### config.mk
export PLATFORM = ihp-sg13g2
export DESIGN_NAME = cache_arbiter
export DESIGN_NICKNAME = d
export VERILOG_FILES = /design/src/rtl/cache_arbiter.sv
export SDC_FILE = /design/constraint.sdc
export NUM_CORES = 1
export LEC_CHECK = 0
export BUFFER_PORTS_ARGS = -buffer_cell sg13g2_buf_2
export CORE_AREA = 17 17 220 223
export DETAILED_ROUTE_END_ITERATION = 7
export DIE_AREA = 0 0 237 240
export GPL_TIMING_DRIVEN = 0
export PLACE_DENSITY = 0.78
export SLEW_MARGIN = 20
export SYNTH_ARGS = -nofsm -noshare
export SYNTH_HDL_FRONTEND = slang
export SYNTH_SLANG_ARGS = --single-unit
### constraint.sdc
create_clock -name clk -period 2.5 [get_ports clk]
set_clock_uncertainty 0.2 [all_clocks]
set_input_delay 0.125 -clock clk [delete_from_list [all_inputs] [get_ports clk]]
set_output_delay 0.125 -clock clk [all_outputs]
set_load 0.02 [all_outputs]
### src/rtl/cache_arbiter.sv
// cache_arbiter: shares one line-wide physical-memory port between the I-cache
// and D-cache miss/writeback paths. D-cache has priority; an anti-starvation
// streak counter forces the I-cache ahead after MAX_D_STREAK consecutive D
// grants taken while I was waiting. The granted request is latched at grant and
// memory is driven from those registers until pmem_resp.
// Optional build macro: CACHE_ARB_PERF_EN adds saturating grant/conflict
// counters and a perf_clear input.
module cache_arbiter #(
   parameter int ADDR_WIDTH   = 16,
   parameter int LINE_WIDTH   = 128,
   parameter int OFFSET_BITS  = 4,
   parameter int MAX_D_STREAK = 4
) (
   input  logic                  clk,
   input  logic                  reset,
   input  logic                  i_pmem_read,
   input  logic [ADDR_WIDTH-1:0] i_pmem_address,
   output logic [LINE_WIDTH-1:0] i_pmem_rdata,
   output logic                  i_pmem_resp,
   input  logic                  d_pmem_read,
   input  logic                  d_pmem_write,
   input  logic [ADDR_WIDTH-1:0] d_pmem_address,
   input  logic [LINE_WIDTH-1:0] d_pmem_wdata,
   output logic [LINE_WIDTH-1:0] d_pmem_rdata,
   output logic                  d_pmem_resp,
   output logic                  pmem_read,
   output logic                  pmem_write,
   output logic [ADDR_WIDTH-1:0] pmem_address,
   output logic [LINE_WIDTH-1:0] pmem_wdata,
   input  logic [LINE_WIDTH-1:0] pmem_rdata,
   input  logic                  pmem_resp
`ifdef CACHE_ARB_PERF_EN
   ,
   input  logic                  perf_clear,
   output logic [15:0]           perf_i_grants,
   output logic [15:0]           perf_d_grants,
   output logic [15:0]           perf_conflicts
`endif
);

   localparam logic [ADDR_WIDTH-1:0] LINE_MASK  = ~ADDR_WIDTH'((1 << OFFSET_BITS) - 1);
   localparam logic [3:0]            STREAK_MAX = 4'(MAX_D_STREAK);

   typedef enum logic [1:0] {IDLE, SERVE_I, SERVE_D} state_t;

   state_t                r_state,        w_state_nxt;
   logic [3:0]            r_d_streak,     w_d_streak_nxt;
   logic                  r_pmem_read,    w_read_nxt;
   logic                  r_pmem_write,   w_write_nxt;
   logic [ADDR_WIDTH-1:0] r_pmem_address, w_address_nxt;
   logic [LINE_WIDTH-1:0] r_pmem_wdata,   w_wdata_nxt;
   logic                  w_req_i, w_req_d;
   logic                  w_grant_i, w_grant_d;

   assign w_req_i = i_pmem_read;
   assign w_req_d = d_pmem_read | d_pmem_write;

   // State register plus the latched copy of the granted memory request.
   // NOTE: sequential state uses non-blocking (<=) so every flop samples the
   // pre-edge values; blocking here would create order-dependent simulation.
   always_ff @(posedge clk) begin
      if (reset) begin
         r_state        <= IDLE;
         r_d_streak     <= '0;
         r_pmem_read    <= 1'b0;
         r_pmem_write   <= 1'b0;
         r_pmem_address <= '0;
         r_pmem_wdata   <= '0;
      end else begin
         r_state        <= w_state_nxt;
         r_d_streak     <= w_d_streak_nxt;
         r_pmem_read    <= w_read_nxt;
         r_pmem_write   <= w_write_nxt;
         r_pmem_address <= w_address_nxt;
         r_pmem_wdata   <= w_wdata_nxt;
      end
   end

   // Arbitration, grant latching, streak update and completion back to IDLE.
   // NOTE: every variable gets a default first so no path leaves one unassigned,
   // which would otherwise infer a latch.
   always_comb begin
      w_state_nxt    = r_state;
      w_d_streak_nxt = r_d_streak;
      w_read_nxt     = r_pmem_read;
      w_write_nxt    = r_pmem_write;
      w_address_nxt  = r_pmem_address;
      w_wdata_nxt    = r_pmem_wdata;
      w_grant_i      = 1'b0;
      w_grant_d      = 1'b0;

      case (r_state)
         IDLE: begin
            // pmem_resp is ignored here: nothing is outstanding.
            if (w_req_d && !(w_req_i && (r_d_streak == STREAK_MAX))) w_grant_d = 1'b1;
            else if (w_req_i)                                       w_grant_i = 1'b1;
         end
         SERVE_I, SERVE_D: begin
            // Completion always passes through IDLE, so no back-to-back grants.
            if (pmem_resp) begin
               w_state_nxt   = IDLE;
               w_read_nxt    = 1'b0;
               w_write_nxt   = 1'b0;
               w_address_nxt = '0;
               w_wdata_nxt   = '0;
            end
         end
         default: w_state_nxt = IDLE;
      endcase

      if (w_grant_i) begin
         w_state_nxt    = SERVE_I;
         w_read_nxt     = 1'b1;
         w_write_nxt    = 1'b0;
         w_address_nxt  = i_pmem_address & LINE_MASK;
         w_wdata_nxt    = '0;
         w_d_streak_nxt = '0;
      end

      if (w_grant_d) begin
         w_state_nxt   = SERVE_D;
         w_read_nxt    = d_pmem_read;
         w_write_nxt   = d_pmem_write;
         w_address_nxt = d_pmem_address & LINE_MASK;
         w_wdata_nxt   = d_pmem_wdata;
         if (!w_req_i)                        w_d_streak_nxt = '0;
         else if (r_d_streak < STREAK_MAX)    w_d_streak_nxt = r_d_streak + 4'd1;
      end
   end

   assign pmem_read    = r_pmem_read;
   assign pmem_write   = r_pmem_write;
   assign pmem_address = r_pmem_address;
   assign pmem_wdata   = r_pmem_wdata;

   // Responses reach only the granted requester.
   assign i_pmem_resp  = pmem_resp & (r_state == SERVE_I);
   assign d_pmem_resp  = pmem_resp & (r_state == SERVE_D);
   assign i_pmem_rdata = (r_state == SERVE_I) ? pmem_rdata : '0;
   assign d_pmem_rdata = (r_state == SERVE_D) ? pmem_rdata : '0;

   // A D-cache read and writeback at once is a requester bug; it is forwarded as-is.
   a_d_rw_exclusive: assert property (@(posedge clk) disable iff (reset)
      !(d_pmem_read && d_pmem_write))
      else $error("cache_arbiter: d_pmem_read and d_pmem_write both high");

`ifdef CACHE_ARB_PERF_EN
   logic        w_conflict;
   logic [15:0] r_perf_i, r_perf_d, r_perf_c;

   assign w_conflict = (r_state == IDLE) & w_req_i & w_req_d;

   // Saturating performance counters; clear dominates any same-cycle increment.
   always_ff @(posedge clk) begin
      if (reset || perf_clear) begin
         r_perf_i <= '0;
         r_perf_d <= '0;
         r_perf_c <= '0;
      end else begin
         if (w_grant_i  && (r_perf_i != 16'hFFFF)) r_perf_i <= r_perf_i + 16'd1;
         if (w_grant_d  && (r_perf_d != 16'hFFFF)) r_perf_d <= r_perf_d + 16'd1;
         if (w_conflict && (r_perf_c != 16'hFFFF)) r_perf_c <= r_perf_c + 16'd1;
      end
   end

   assign perf_i_grants  = r_perf_i;
   assign perf_d_grants  = r_perf_d;
   assign perf_conflicts = r_perf_c;
`endif

endmodule

==> out/metrics.cfg <==
[global_route]
grt_use_metal3_pct=31.1
track_usage_pct=18.7
use_metal4_pct=1.83
metal2_usage_pct=42.4
grt_max_degree=17
grt-ovfl-total=0
antenna_found_initial=0
grt_pass1_wl_um=115000
grt_pass1_vias=12716
busiest_layer=Metal2

[pwr]
p_sw_mw=1.76
seqPwrFrac_pct=44.5
p_clk_share_pct=36.3
comb_power_share_pct=19.2
peakVddDrop_uv=11200
p_int_mw=6.02
power.density_nw_per_um2=274
switching_share_pct=22.6
total_power_mw=7.77
leakage_nw=1050

[logic_synthesis]
synth-xor-area-share_pct=0.0907
syn-cell-area_um2=16000
synthFlopType=dfrbpq_1
postSynthAreaPerCell_um2=15.5
yosys_warnings=1
synth_comb_area_leader=simple AND/OR/NAND/NOR gates
synthCells=1033
ys_seq_area_share_pct=45.3
synthMuxAreaShare_pct=0
synth_compound_area_share_pct=9.77
synth_cell_types=31
synthSimpleGateAreaFrac_pct=33.6
synth-seq-cells=148

[floorplanning]
io_pins=698
start_util_pct=39.4
chipHeight_um=240
rows=53
nWellTaps=0
die_x_um=237
die-area_um2=56900
fp.coreArea_um2=40600

[drt]
wl_um=85200
dr_wl_metal4_um=7420
vias=13371
routedLengthmetal2_um=37100
wl_per_cell_um=38.7
via_per_inst=6.07
ant_nets=0
routed-wl-metal3_um=39200
drc=0
drt-pass1-iter-count=5
first_iter_violations=1361

[final_layout]
n_fill_cell=1831
final_util_pct=69.9
final_area_um2=28400
antennaDiodeCount=0
finalNetCount=2487
final_cell_mix=725 x buf_2, 282 x and2_1, 262 x nand3_1, 166 x dlygate4sd3_1
areaGrowthSynthToFinish_pct=77.3
final_common_cell=buf_2
layout-drive-gt1-share_pct=37.5
regArea_um2=7250
fin_cells=2203
multi_input_area_um2=6950

[worst_hold_path]
min_path_type=register to register

[status]
status=finished, violations left
violations=max-fanout violations

[clock_tree]
clk_pin_slew_worst_paths_ns=0.03
cts_max_level=5
cts_tree=built
numCtsBuffers=49
clkLatencyLatePin_ns=0.37
cts_max_path_buffers=3
cts.sinks=148
clockRootBuffer=buf_8

[timing]
hold_viol=0
fanout_violations=1
maxSlewViolCount=0
period_needed_ns=2.36
setup_viol=0
setup_ws_ns=0.138
tightest_slew_ns=0.475
fmax_mhz=423
min_period_over_period_pct=94.5
fin_tns_setup_ns=0
hold_ws_ns=0.0943
max-slew-margin-rel_pct=81.1
rsz0062_at_grt=no

[placement]
place.gp.congestion=0.742
post_dp_cell_area_um2=24100
post-place-ws_ns=0.102
dp_hpwl_um=64100
port_buffers=683
dp_cells=1976

[flow_run]
drv_cap=0

[worst_setup_path]
path_class=register to primary output
startpoint_type=register
crit_slowest_cell=buf_1
critPathMaxFanout=8
required_ns=2.17
critPathCaptureType=primary output
crit_chain=buf_8 > buf_1 > nor2b_1 > buf_2 > buf_1 > buf_2 > buf_1 > and2_1 > buf_2
crit_arrival_ns=2.04
slowest_delay_ns=0.24

## synthesized netlist by cell type (all sizes together), types with 4 or more instances
cell type / instances / area [µm²]
and2: 282 / 2560
nand3: 262 / 2380
dfrbpq: 148 / 7250
a21oi: 134 / 1220
buf: 124 / 1760
o21ai: 17 / 154
nand4: 14 / 152
a22oi: 13 / 141
nor2: 5 / 39.9
nor2b: 5 / 49.0
inv: 4 / 21.8
nand2: 4 / 29.0
## critical path, delay by kind of cell, from the launching register on
family | cells | cell delay (ns)
AND/OR/NAND/NOR | 2 | 0.36
buffers and inverters | 7 | 1.11
flip-flops | 1 | 0.19
## power by group through the flow
stage                     registers, mW  clock network [mW]  logic [mW]
after floorplan                    3.55                   0       0.568
after global placement             3.47                   0        1.18
after detailed placement           3.47                   0        1.25
after CTS                          3.45                2.77        1.43
after global routing               3.47                2.93        1.56
final                              3.46                2.82        1.49
## cell families after synthesis
logic type / count (synthesis)
AO/OA/AOI/OAI: 168
XOR/XNOR: 1
buffers and inverters: 128
flip-flops: 148
other: 2
AND/OR/NAND/NOR: 586
## state kept, by name (all words and copies together), names as in the netlist
register      cells
pmem_wdata      128
r_d_streak        4
pmem_read         1
r_state           2
pmem_address     12
pmem_write        1
## path summary, 6_finish.rpt
| check | start | end | slack [ns] | cells past startpoint |
|---|---|---|---|---|
| setup reg to reg | r_state[1] | pmem_wdata[39] | 0.27 | 11 |
| hold / removal | pmem_address[12] | pmem_address[12] | 0.09 | 2 |
| hold reg to reg | pmem_address[12] | pmem_address[12] | 0.09 | 2 |
| setup / recovery | r_state[0] | i_pmem_rdata[94] | 0.14 | 9 |
## per-layer routing
layer | part of all wire (%) | up-vias
Metal4 | 8.7 | 74
Metal2 | 44 | 6451
Metal3 | 46 | 1015
Metal5 | 1.7 | -
Metal1 | - | 5831
## timing repair
| action | CTS | global route |
|---|---|---|
| endpoints found under the setup margin | 0 | 36 |
| hold endpoints to repair | 146 | 0 |
| setup buffers | 0 | 0 |
| resized for setup | 0 | 2 |
| hold buffers | 166 | 0 |
## area by class of cell
class | count | area share (%)
Buffer | 124 | 6.22
Timing Repair Buffer | 959 | 34.2
Multi-Input combinational cell | 755 | 24.5
Sequential cell | 148 | 25.6
Clock inverter | 12 | 0.230
Inverter | 4 | 0.0767
Tie cell | 152 | 3.89
Clock buffer | 49 | 5.30
Note: power is estimated with default switching activity, not from simulation.
